**config.mk**
```make
export PLATFORM = ihp-sg13g2
export DESIGN_NAME = mem_port_arbiter
export DESIGN_NICKNAME = d
export VERILOG_FILES = /design/src/rtl/mem_port_arbiter.sv
export SDC_FILE = /design/constraint.sdc
export NUM_CORES = 1
export LEC_CHECK = 0
export ABC_AREA = 0
export BUFFER_PORTS_ARGS = -buffer_cell sg13g2_buf_2
export CAP_MARGIN = 10
export CORE_MARGIN = 22
export CORE_UTILIZATION = 42
export CTS_CLUSTER_SIZE = 7
export DETAILED_ROUTE_END_ITERATION = 10
export MAX_ROUTING_LAYER = Metal4
export PLACE_DENSITY = 0.66
export SYNTH_ARGS = -nofsm -noshare
export SYNTH_HDL_FRONTEND = slang
export SYNTH_SLANG_ARGS = --single-unit
```
**constraint.sdc**
```tcl
create_clock -name clk -period 1.8 [get_ports clk]
set_input_delay 0.36 -clock clk [delete_from_list [all_inputs] [get_ports clk]]
set_output_delay 0.36 -clock clk [all_outputs]
set_load 0.05 [all_outputs]
```
**src/rtl/mem_port_arbiter.sv**
```systemverilog
// mem_port_arbiter: round-robin share of one Avalon-MM port between fetch and data masters,
// one transaction in flight, with read-data timeout recovery.
module mem_port_arbiter #(
    parameter int ADDR_W  = 32,
    parameter int TIMEOUT = 255
) (
    input  logic              clk,
    input  logic              reset_n,
    input  logic [ADDR_W-1:0] if_addr,
    input  logic              if_read,
    output logic              if_wait,
    output logic [31:0]       if_rdata,
    output logic              if_rvalid,
    input  logic [ADDR_W-1:0] dm_addr,
    input  logic              dm_read,
    input  logic              dm_write,
    input  logic [31:0]       dm_wdata,
    input  logic [3:0]        dm_byteen,
    output logic              dm_wait,
    output logic [31:0]       dm_rdata,
    output logic              dm_rvalid,
    output logic [ADDR_W-1:0] m_addr,
    output logic              m_read,
    output logic              m_write,
    output logic [31:0]       m_wdata,
    output logic [3:0]        m_byteen,
    input  logic              m_waitrequest,
    input  logic [31:0]       m_readdata,
    input  logic              m_readdatavalid,
    output logic              timeout_err
);
    typedef enum logic [1:0] {IDLE, ISSUE, WAIT_DATA} state_t;
    localparam logic [15:0] LAST_CNT = 16'(TIMEOUT - 1);

    state_t            state;
    logic              run;
    logic              own_dm;
    logic              last_dm;
    logic [15:0]       cnt;
    logic [ADDR_W-1:0] addr_q;
    logic [31:0]       wdata_q;
    logic [3:0]        byteen_q;
    logic              issue;
    logic              dm_req;
    logic              own_req;
    logic              grant_dm;

    assign issue    = state == ISSUE;
    assign dm_req   = dm_read | dm_write;
    assign own_req  = own_dm ? dm_req : if_read;
    // on a tie the master not granted last wins
    assign grant_dm = dm_req && (!if_read || !last_dm);

    assign m_read   = issue && (own_dm ? dm_read && !dm_write : if_read);
    assign m_write  = issue && own_dm && dm_write;
    assign m_addr   = issue ? (own_dm ? dm_addr : if_addr) : addr_q;
    assign m_wdata  = issue && own_dm ? dm_wdata : wdata_q;
    assign m_byteen = issue ? (own_dm ? dm_byteen : 4'hF) : byteen_q;
    assign if_wait  = !(issue && !own_dm && !m_waitrequest);
    assign dm_wait  = !(issue && own_dm && !m_waitrequest);

    always_ff @(posedge clk or negedge reset_n) begin
        if (!reset_n) begin
            state       <= IDLE;
            run         <= 1'b0;
            own_dm      <= 1'b0;
            last_dm     <= 1'b0;
            cnt         <= '0;
            addr_q      <= '0;
            wdata_q     <= '0;
            byteen_q    <= '0;
            if_rdata    <= '0;
            dm_rdata    <= '0;
            if_rvalid   <= 1'b0;
            dm_rvalid   <= 1'b0;
            timeout_err <= 1'b0;
        end else begin
            // single-flop release stage: the FSM first moves on the 2nd edge after reset_n rises
            run         <= 1'b1;
            if_rvalid   <= 1'b0;
            dm_rvalid   <= 1'b0;
            timeout_err <= 1'b0;
            if (issue) begin
                addr_q   <= m_addr;
                wdata_q  <= m_wdata;
                byteen_q <= m_byteen;
            end
            case (state)
                IDLE: if (run && (if_read || dm_req)) begin
                    own_dm  <= grant_dm;
                    last_dm <= grant_dm;
                    state   <= ISSUE;
                end
                ISSUE: if (!own_req) begin
                    state <= IDLE;
                end else if (!m_waitrequest) begin
                    state <= m_write ? IDLE : WAIT_DATA;
                    cnt   <= '0;
                end
                WAIT_DATA: if (m_readdatavalid || cnt == LAST_CNT) begin
                    if_rvalid   <= !own_dm;
                    dm_rvalid   <= own_dm;
                    timeout_err <= !m_readdatavalid;
                    if (own_dm) dm_rdata <= m_readdatavalid ? m_readdata : 32'hDEADBEEF;
                    else if_rdata <= m_readdatavalid ? m_readdata : 32'hDEADBEEF;
                    state <= IDLE;
                end else begin
                    cnt <= cnt + 16'd1;
                end
                default: state <= IDLE;
            endcase
        end
    end
endmodule

```
# Word-level counts from Yosys, hierarchy flattened
# Index checks and enable logic that the tools add are counted.
# word_totals
inputBits	139
word_cells	74
out_inout_bits	139
regBits	155
# op_classes
n_reduce_logical	26
n_eq_ne	9
addsub	1
mux	24
n_bitwise	2
# op_table
op	count
two-way mux 32 bit	4
two-way mux 16 bit	3
one-hot mux 16 bit (2 select lines)	1
adder 16 x 1 -> 16 bit (second input constant)	1
== test 16 x 8 -> 1 bit (second input constant)	1
two-way mux 2 bit	5
logical AND 1 bit	9
AND reduction 3 bit	3
two-way mux 1 bit	8
two-way mux 4 bit	2
inequality test 2 bit (second input constant)	4
logical NOT 1 bit	7
one-hot mux 2 bit (3 select lines)	1
AND reduction 4 bit	1
logical OR 1 bit	3
inequality test 3 bit (second input constant)	1
== test 2 x 1 -> 1 bit (second input constant)	1
== test 2 bit (second input constant)	1
logical NOT 2 bit	1
inequality test 2 x 1 -> 1 bit (second input constant)	1
AND reduction 2 bit	1
nonzero test 2 bit	1
inverter 1 bit	1
bitwise OR 1 bit	1

# Longest topological paths before layout
# Gate-level depths: netlist of run 1.
# depth
ltp_word	7
ltp_mapped	7
mapped_depth_nobuf	4

# Worst setup path before layout of run 1
# Ideal clock, no wire load.
# synth_path
kind	flip-flop to output port
start	register state[0]
end	output m_addr[10]
arrival_ns	1.059
path_stages_with_launch	7
required_time_ns	1.440
path_buffers	3
slack_ns	0.381
path_cell_list	dfrbpq_1 > nor2b_1 > buf_1 > buf_2 > buf_1 > nor2_1 > a21oi_1
# synth_between
elab_chain_len	2
# synth_rtl
element	line	text
from (decl)	35	state_t state;
from (signal assigned)	97	state <= m_write ? IDLE : WAIT_DATA;
== test 2 x 1 -> 1 bit	48	assign issue = state == ISSUE;
two-way mux 32 bit	56	assign m_addr = issue ? (own_dm ? dm_addr : if_addr) : addr_q;
to (decl)	22	output logic [ADDR_W-1:0] m_addr,
# Every way passes these cells.

# Worst setup path after layout of run 1
# layout_path
start	register state[0]
end	output m_addr[3]
# Same word-level chain as after synthesis.

==> impl_metrics.toml, run 1 <==
[clock_tree]
cts_hold_buf = 0
cts_tree = "built"
ctsHtreeMaxLevel = 5
clock_sinks = 155
clkTransAtPathRegs_ps = 30
cts_root_buffer = "buf_8"
clock_latency_ps = 370
clk_path_buf_depth = 3
cts_buffers = 49

[synth]
synth_area_um2 = 14750
synth_area_leaders = "dfrbpq_1 51%, mux2_1 16%, a21oi_1 7.4%, a21oi_2 4.8%, nor2_1 3.6%"
ys_ff_latch = 155
synth_top_area_share = 0.5148
synth_top_area_cell = "dfrbpq_1"
yosysWarningCount = 1
syn_inst = 797
ys_seq_area_frac = 0.5148
ys_types = 35
postSynthNetCount = 936
synth_area_per_cell_um2 = 18.51

[route]
drc = 0
vias = 6691
drt-total-wl_um = 35000
drt_iter0_markers = 177
vias_per_cell = 5.637
wl_per_cell_um = 29.49
drt-pass1-iter-count = 4
drtAntennaViolNets = 0

[pwr]
netSwitchingFraction = 0.3363
p_switching_mw = 5.900
intPower_mw = 11.64
p_total_mw = 17.54
pwr-share-seq = 0.367
power_density_nw_per_um2 = 899.7
pwr-share-comb = 0.415
pwr-share-clk = 0.218
leakage_nw = 1102
irDropWorstVdd_v = 0.01305

[worst_setup_path]
worst_setup_path_end_kind = "primary output"
critical_path_arrival_ps = 1370
r2r-start = "state[0]"
start_kind = "register"
worstPathCellList = "nor2b_2 -> buf_8 -> buf_2 -> buf_4 -> buf_8 -> nor2_1 -> a21oi_1 -> buf_8"
critPathKind = "reg -> out"
r2r-end = "if_rdata[15]"
critPathSlowestCell = "dfrbpq_2"
worst-path-max-fanout = 8
cp.required_ps = 1440
path_common_cell = "buf_8"
rrSetupSlack_ps = 320
reg2reg_depth = 6
max_stage_delay_ps = 180

[sta]
slew_violations = 0
worst_slack_ps = 67.36
setup_viol = 0
fin_skew_ps = 10.21
finalCriticalPeriod_ps = 1733
rsz0062_at_grt = "true"
whs_ps = 192.0
tightest_slew_ps = 412.0
slew_headroom = 0.8357
drv_fanout = 1
period_share = 0.9626
fmax_ghz = 0.5772
finalHoldViolations = 0

[global_route]
grt_usage = 0.1169
antenna_found_initial = 0
grt.overflow.total = 0
grt_pass1_vias = 7396
grt_pass1_wl_um = 51580
grt_max_degree = 17

[worst_hold_path]
worstHoldStart = "dm_wdata[30]"
worstHoldPathCells = 2
hold_class = "in -> reg"
hold_end = "wdata_q[30]"

[outcome]
violations = "max-fanout violations"
status = "finished, violations left"

[final_layout]
area_growth_pct = 32.18
fillers = 1869
fin_area_um2 = 19500
diodes = 0
layout-drive-gt1-share = 0.3673
nets = 1323
final_cell_mix = "268 x buf_2, 153 x dfrbpq_1, 125 x mux2_1"
final_common_cell = "buf_2"

[die]
dieHeight_um = 231.4
die_area_um2 = 53540
num_io_pins = 278
core_um2 = 34670
nWellTaps = 0
num_rows = 49
initial_core_util = 0.4254
die_x_um = 231.4

[placement]
portBuffers = 277
gp_congestion = 0.7981
dpl_cell_area_um2 = 17430
pre_cts_ws_ps = 130.8
dpl.hpwl_um = 27970

[run]
cap_violations = 0
==> power groups by stage <==
| stage | sequential (mW) | combinational (mW) | clock, mW |
|---|---|---|---|
| finish | 6.44 | 7.28 | 3.82 |
| global route | 6.52 | 7.71 | 4.02 |
| CTS | 6.45 | 6.80 | 3.86 |
| detailed placement | 6.47 | 6.56 | 0 |
| global placement | 6.46 | 6.51 | 0 |
| floorplan | 6.77 | 4.34 | 0 |
==> timing repair <==
item	4_1_cts	5_1_grt
resized for setup	39	59
pin swaps	0	1
hold endpoints to repair	0	0
setup endpoints to repair	55	57
setup buffers	0	4
==> layout make-up <==
cell class,instances,area [um^2],share of cell area
Clock buffer,49,1504,0.07715
Timing Repair Buffer,392,3899,0.2000
Inverter,79,431.8,0.02215
Clock inverter,5,27.22,0.001396
Sequential cell,155,7597,0.3897
Multi-Input combinational cell,506,6029,0.3093
Tie cell,1,7.258,0.0003723
==> synth_stat cells (all sizes together) <==
cell and instances:
a221oi 1, or3 4, o21ai 35, nand3 4
nand2 16, nor3 5, and3 3, inv 79
nor2b 3, nand2b 4, mux2 126, nand4 6
tiehi 1, nand3b 3, buf 56, or4 1
a21o 3, nor4 5, or2 2, and2 35
a21oi 169, and4 1, xor2 2, nor2 75
xnor2 3, dfrbpq 155
==> registers in the layout (all words and copies together) (netlist names) <==
signal and flops:
addr_q 32, last_dm 1, timeout_err 1, if_rvalid 1, state 2, cnt 16
dm_rvalid 1, run 1, wdata_q 32, byteen_q 4, dm_rdata 32, if_rdata 32
==> worst max-delay path, delay by kind of cell, from the launching register on <==
family | cells | cell delay, ps
DFF | 1 | 180
and+or+nand+nor | 2 | 180
AOI/OAI and AO/OA | 1 | 110
buffers and inverters | 5 | 510
==> layer usage <==
layer	GRT usage	vias to the layer above	wire length, um
Metal1	-	3598	-
Metal2	0.1876	3062	17270
Metal3	0.1526	31	17560
Metal4	0.0001630	0	175
Metal5	-	-	0
==> cells by family (layout without fill, tap and decap cells) <==
logic type,Yosys count,after routing,synth area share
buf+inv,135,525,0.07824
compound gates,208,208,0.1473
flops,155,155,0.5148
simple gates,167,167,0.09927
mux,126,126,0.1550
xor+xnor,5,5,0.004921
other cells,1,1,0.0004921
==> per-stage QoR <==
step | util | setup TNS (ps) | instances
final | 0.5623 | 0 | 1187
after global routing | 0.5623 | -142.6 | 1187
after CTS | 0.5517 | 0 | 1183
after detailed placement | 0.5026 | 0 | 1129
after global placement | 0.5026 | 0 | 1129
after floorplan | - | 0 | 797
==> worst max path at each step <==
stage	slack, ps	startpoint	cells after the start	endpoint
2_1_floorplan	380	state[0]	6	m_addr[10]
3_3_place_gp	170	state[0]	8	m_addr[3]
3_5_place_dp	130	state[0]	7	m_addr[11]
4_1_cts	0.08	state[0]	7	m_addr[26]
5_1_grt	-30	last_dm	7	m_addr[12]
6_report	70	state[0]	8	m_addr[3]
Note: power is estimated with default switching activity, not from simulation.
==> inputs of run 2 (changes only) <==
==> constraint.sdc (replaced) <==
create_clock -name clk -period 1.8 [get_ports clk]
set_input_delay 0.36 -clock clk [delete_from_list [all_inputs] [get_ports clk]]
set_output_delay 0.36 -clock clk [all_outputs]
set_load 0.02 [all_outputs]
==> impl_metrics.toml, run 2 (same netlist as run 1, synthesis figures left out) <==
[outcome]
status = "finished, violations left"
violations = "max-fanout violations"

[final_layout]
final_common_cell = "buf_2"
diodes = 0
area_growth_pct = 32.12
fillers = 1865
register_area_um2 = 7599
nets = 1331
postLayoutCoreUtil = 0.5620
multi_input_area_um2 = 6002
layout-drive-gt1-share = 0.3582
final_cell_mix = "289 x buf_2, 152 x dfrbpq_1, 126 x mux2_1"

[placement]
portBuffers = 277
dpl.hpwl_um = 27670
gp_congestion = 0.7946

[die]
nWellTaps = 0
dieHeight_um = 231.4
core_um2 = 34670
initial_core_util = 0.4254
num_io_pins = 278
die_x_um = 231.4
num_rows = 49
die_area_um2 = 53540

[route]
drc = 0
drt-total-wl_um = 34790
drt_iter0_markers = 217
wl_per_cell_um = 29.11
vias_per_cell = 5.679
drtAntennaViolNets = 0
drt-pass1-iter-count = 5
vias = 6787

[clock_tree]
clkTransAtPathRegs_ps = 30
clock_latency_ps = 370
cts_buffers = 49
cts_root_buffer = "buf_8"
clock_sinks = 155
cts_tree = "built"
clk_path_buf_depth = 3
ctsHtreeMaxLevel = 5

[global_route]
grt_usage = 0.1160
use_metal3 = 0.1526
grt_pass1_wl_um = 51140
grt_max_degree = 17
gr-usage-metal2 = 0.1849
metal4_usage = 0
grt.overflow.total = 0
grt_pass1_vias = 7411
busiest_layer = "Metal2"
antenna_found_initial = 0

[pwr]
irDropWorstVdd_v = 0.008940
power_density_nw_per_um2 = 823.1
p_total_mw = 16.04
leakage_nw = 1097

[sta]
tightest_slew_ps = 430.6
rsz0062_at_grt = "true"
slew_headroom = 0.8283
slew_violations = 0
setup_viol = 0
fin_skew_ps = 5.700
finalHoldViolations = 0
finalCriticalPeriod_ps = 1738
period_share = 0.9654
fmax_ghz = 0.5755
drv_fanout = 1

[worst_setup_path]
rrSetupSlack_ps = 290
r2r-start = "state[0]"
reg2reg_depth = 6
r2r-end = "if_rdata[1]"
worst-path-max-fanout = 8
worst_setup_path_end_kind = "primary output"
start_kind = "register"
crit_start = "state[0]"
critical_path_arrival_ps = 1380
cp.required_ps = 1440
critPathKind = "reg -> out"

[worst_hold_path]
worstHoldPathCells = 2
hold_class = "in -> reg"
worstHoldStart = "dm_wdata[30]"
hold_end = "wdata_q[30]"

[run]
cap_violations = 0
-- run 2: cell count changes in the layout (fill, tap and decap cells not counted), moves of 3 or more --
cell,before,now
buf_1,72,82
buf_2,268,289
a21oi_2,53,49
buf_8,54,57
buf_4,31,3
a21oi_1,116,120
-- run 2: metal layers --
metal	share of wire	wire (um)
Metal5	0	0
Metal2	0.49	17040
Metal4	0.0058	203
Metal3	0.50	17550
-- run 2: critical path, stage by stage (launching register included) --
cell      delay [ps]
dfrbpq_2         180
nor2b_2          130
buf_2            100
nand2_2          140
buf_16           130
buf_8             80
mux2_1           160
buf_8             90
-- run 2: final cells by class --
class                      count  area share
multi-input combinational    506      0.3080
timing repair buffer         400      0.2010
sequential                   155      0.3899
tie                            1   0.0003724
inverter                      79     0.02207
clock buffer                  49     0.07719
clock inverter                 5    0.001397
-- run 2: worst max path at each step --
| stage | end | slack (ps) | depth (start not counted) |
|---|---|---|---|
| after floorplan | m_wdata[0] | 510 | 6 |
| after global placement | m_byteen[3] | 100 | 8 |
| after detailed placement | m_byteen[0] | 60 | 8 |
| after CTS | m_wdata[6] | -20 | 7 |
| after global routing | m_wdata[4] | -50 | 7 |
| final | m_wdata[6] | 60 | 7 |
-- run 2: per-stage QoR --
stage               worst slack, ps  cell area (um^2)  cells  setup TNS, ps  hold slack, ps
detailed placement            64.10             17450   1128              0           297.1
floorplan                     509.4             14750    797              0           283.5
global route                 -52.10             19490   1195          -1209           156.2
finish                        62.36             19490   1195              0           190.7
CTS                          -15.37             19120   1186         -127.7           162.2
global placement              102.3             17450   1128              0           293.6
-- run 2: power by group --
part           internal (mW)  switching (mW)  total [mW]
combinational           2.82            2.98        5.79
clock                   2.64            1.17        3.81
sequential              6.12           0.321        6.44
total                   11.6            4.46        16.0
-- run 2: what timing repair did --
action	CTS	global route
pin swaps	0	0
gates resized for setup	21	36
hold buffers	0	0
setup buffers	4	10
endpoints found under the setup margin	63	62
==> inputs of run 3 (changes only) <==
==> constraint.sdc (replaced) <==
create_clock -name clk -period 1.8 [get_ports clk]
set_input_delay 0.09 -clock clk [delete_from_list [all_inputs] [get_ports clk]]
set_output_delay 0.09 -clock clk [all_outputs]
set_load 0.02 [all_outputs]
==> impl_metrics.toml, run 3 (same netlist as run 1, synthesis figures left out) <==
[outcome]
status = "finished, violations left"
violations = "max-fanout violations"

[final_layout]
final_cell_mix = "295 x buf_2, 155 x dfrbpq_1, 126 x mux2_1"
layout-drive-gt1-share = 0.3175
finalNonFillerCells = 1266
nets = 1402
diodes = 0
final_common_cell = "buf_2"
area_growth_pct = 37.98

[worst_setup_path]
crit_start = "state[0]"
r2r-end = "addr_q[23]"
critPathSlowestCell = "dfrbpq_1"
max_stage_delay_ps = 210
crit_end = "m_byteen[3]"
worst_setup_path_end_kind = "primary output"
worst-path-max-fanout = 8
worstPathCellList = "nor2b_1 -> buf_1 -> buf_1 -> buf_1 -> buf_2 -> o21ai_1 -> o21ai_1 -> buf_2"
start_kind = "register"
cp.required_ps = 1710
path_common_cell = "buf_1"
critical_path_arrival_ps = 1670
rrSetupSlack_ps = 230
reg2reg_depth = 7
r2r-start = "last_dm"
critPathKind = "reg -> out"

[placement]
portBuffers = 277
place_inst = 1121
gp_congestion = 0.7788
dpl.hpwl_um = 27760
pre_cts_ws_ps = 338.0

[pwr]
irDropWorstVdd_v = 0.01116
power_density_nw_per_um2 = 766.5
p_total_mw = 15.60
leakage_nw = 1072

[clock_tree]
cts_setup_buffers = 0
clock_sinks = 155
clock_latency_ps = 370
cts_buffers = 49
clkTransAtPathRegs_ps = 20
ctsHtreeMaxLevel = 5
clk_path_buf_depth = 3
cts_tree = "built"
cts_root_buffer = "buf_8"

[route]
drt-total-wl_um = 36630
vias = 7200
vias_per_cell = 5.687
drt-pass1-iter-count = 4
drc = 0
drt_iter0_markers = 285
drtAntennaViolNets = 0
wl_per_cell_um = 28.94

[die]
nWellTaps = 0
num_io_pins = 278
initial_core_util = 0.4254
core_um2 = 34670
die_x_um = 231.4
num_rows = 49
die_area_um2 = 53540
dieHeight_um = 231.4

[global_route]
antenna_found_initial = 0
grt_usage = 0.1252
grt_pass1_wl_um = 55250
use_metal3 = 0.1550
busiest_layer = "Metal2"
metal4_usage = 0.003423
grt.overflow.total = 0
grt_pass1_vias = 7687
gr-usage-metal2 = 0.2086
grt_max_degree = 17

[sta]
worst_slack_ps = 39.08
fmax_ghz = 0.5679
tns_ps = 0
rsz0062_at_grt = "true"
slew_headroom = 0.8202
period_share = 0.9783
setup_viol = 0
slew_violations = 0
tightest_slew_ps = 450.9
drv_fanout = 1
finalCriticalPeriod_ps = 1761
fin_skew_ps = 5.554
finalHoldViolations = 0

[worst_hold_path]
worstHoldStart = "dm_addr[24]"
worstHoldPathCells = 4
hold_class = "in -> reg"

[run]
cap_violations = 0
## run 3: through the flow
stage                     hold WS (ps)  area, um^2    util
after global routing             2.984       20350  0.5869
after global placement           288.3       17320  0.4995
after CTS                       0.3105       20340  0.5866
after detailed placement         292.5       17320  0.4995
after floorplan                  187.0       14750       -
final                            18.64       20350  0.5869
## run 3: area by class of cell
type / count / area, um^2
fill: 1783 / 14320
sequential: 155 / 7593
multi-input combinational: 506 / 5995
timing repair buffer: 471 / 4794
clock buffer: 49 / 1504
inverter: 79 / 430.0
clock inverter: 5 / 27.22
tie: 1 / 7.258
## run 3: worst max-delay path, delay by kind of cell, from the launching register on
kind | cells | cell delay, ps
buffers and inverters | 5 | 800
AND/OR/NAND/NOR | 1 | 160
flip-flops | 1 | 210
AO/OA/AOI/OAI | 2 | 140
## run 3: power breakdown
group / internal (mW) / switching, mW / total [mW]
Sequential: 6.11 / 0.312 / 6.42
Combinational: 2.45 / 2.92 / 5.37
Clock: 2.64 / 1.16 / 3.80
Total: 11.2 / 4.39 / 15.6
## run 3: how the worst min path moves through the flow
stage                             end  slack (ps)
after floorplan             addr_q[0]         190
after global placement    wdata_q[12]         290
after detailed placement  wdata_q[17]         290
after CTS                   addr_q[2]         0.3
after global routing      if_rdata[1]           3
final                      addr_q[24]          20
## run 3: metal layers
| metal | wire length [um] | share of wire |
|---|---|---|
| Metal4 | 992 | 0.027 |
| Metal5 | 0 | 0 |
| Metal3 | 17840 | 0.49 |
| Metal2 | 17800 | 0.49 |
## run 3: timing repair
action / CTS / global route
endpoints found under the setup margin: 2 / 42
endpoints found under the hold margin: 85 / 0
hold buffers: 91 / 0
gates resized for setup: 1 / 6
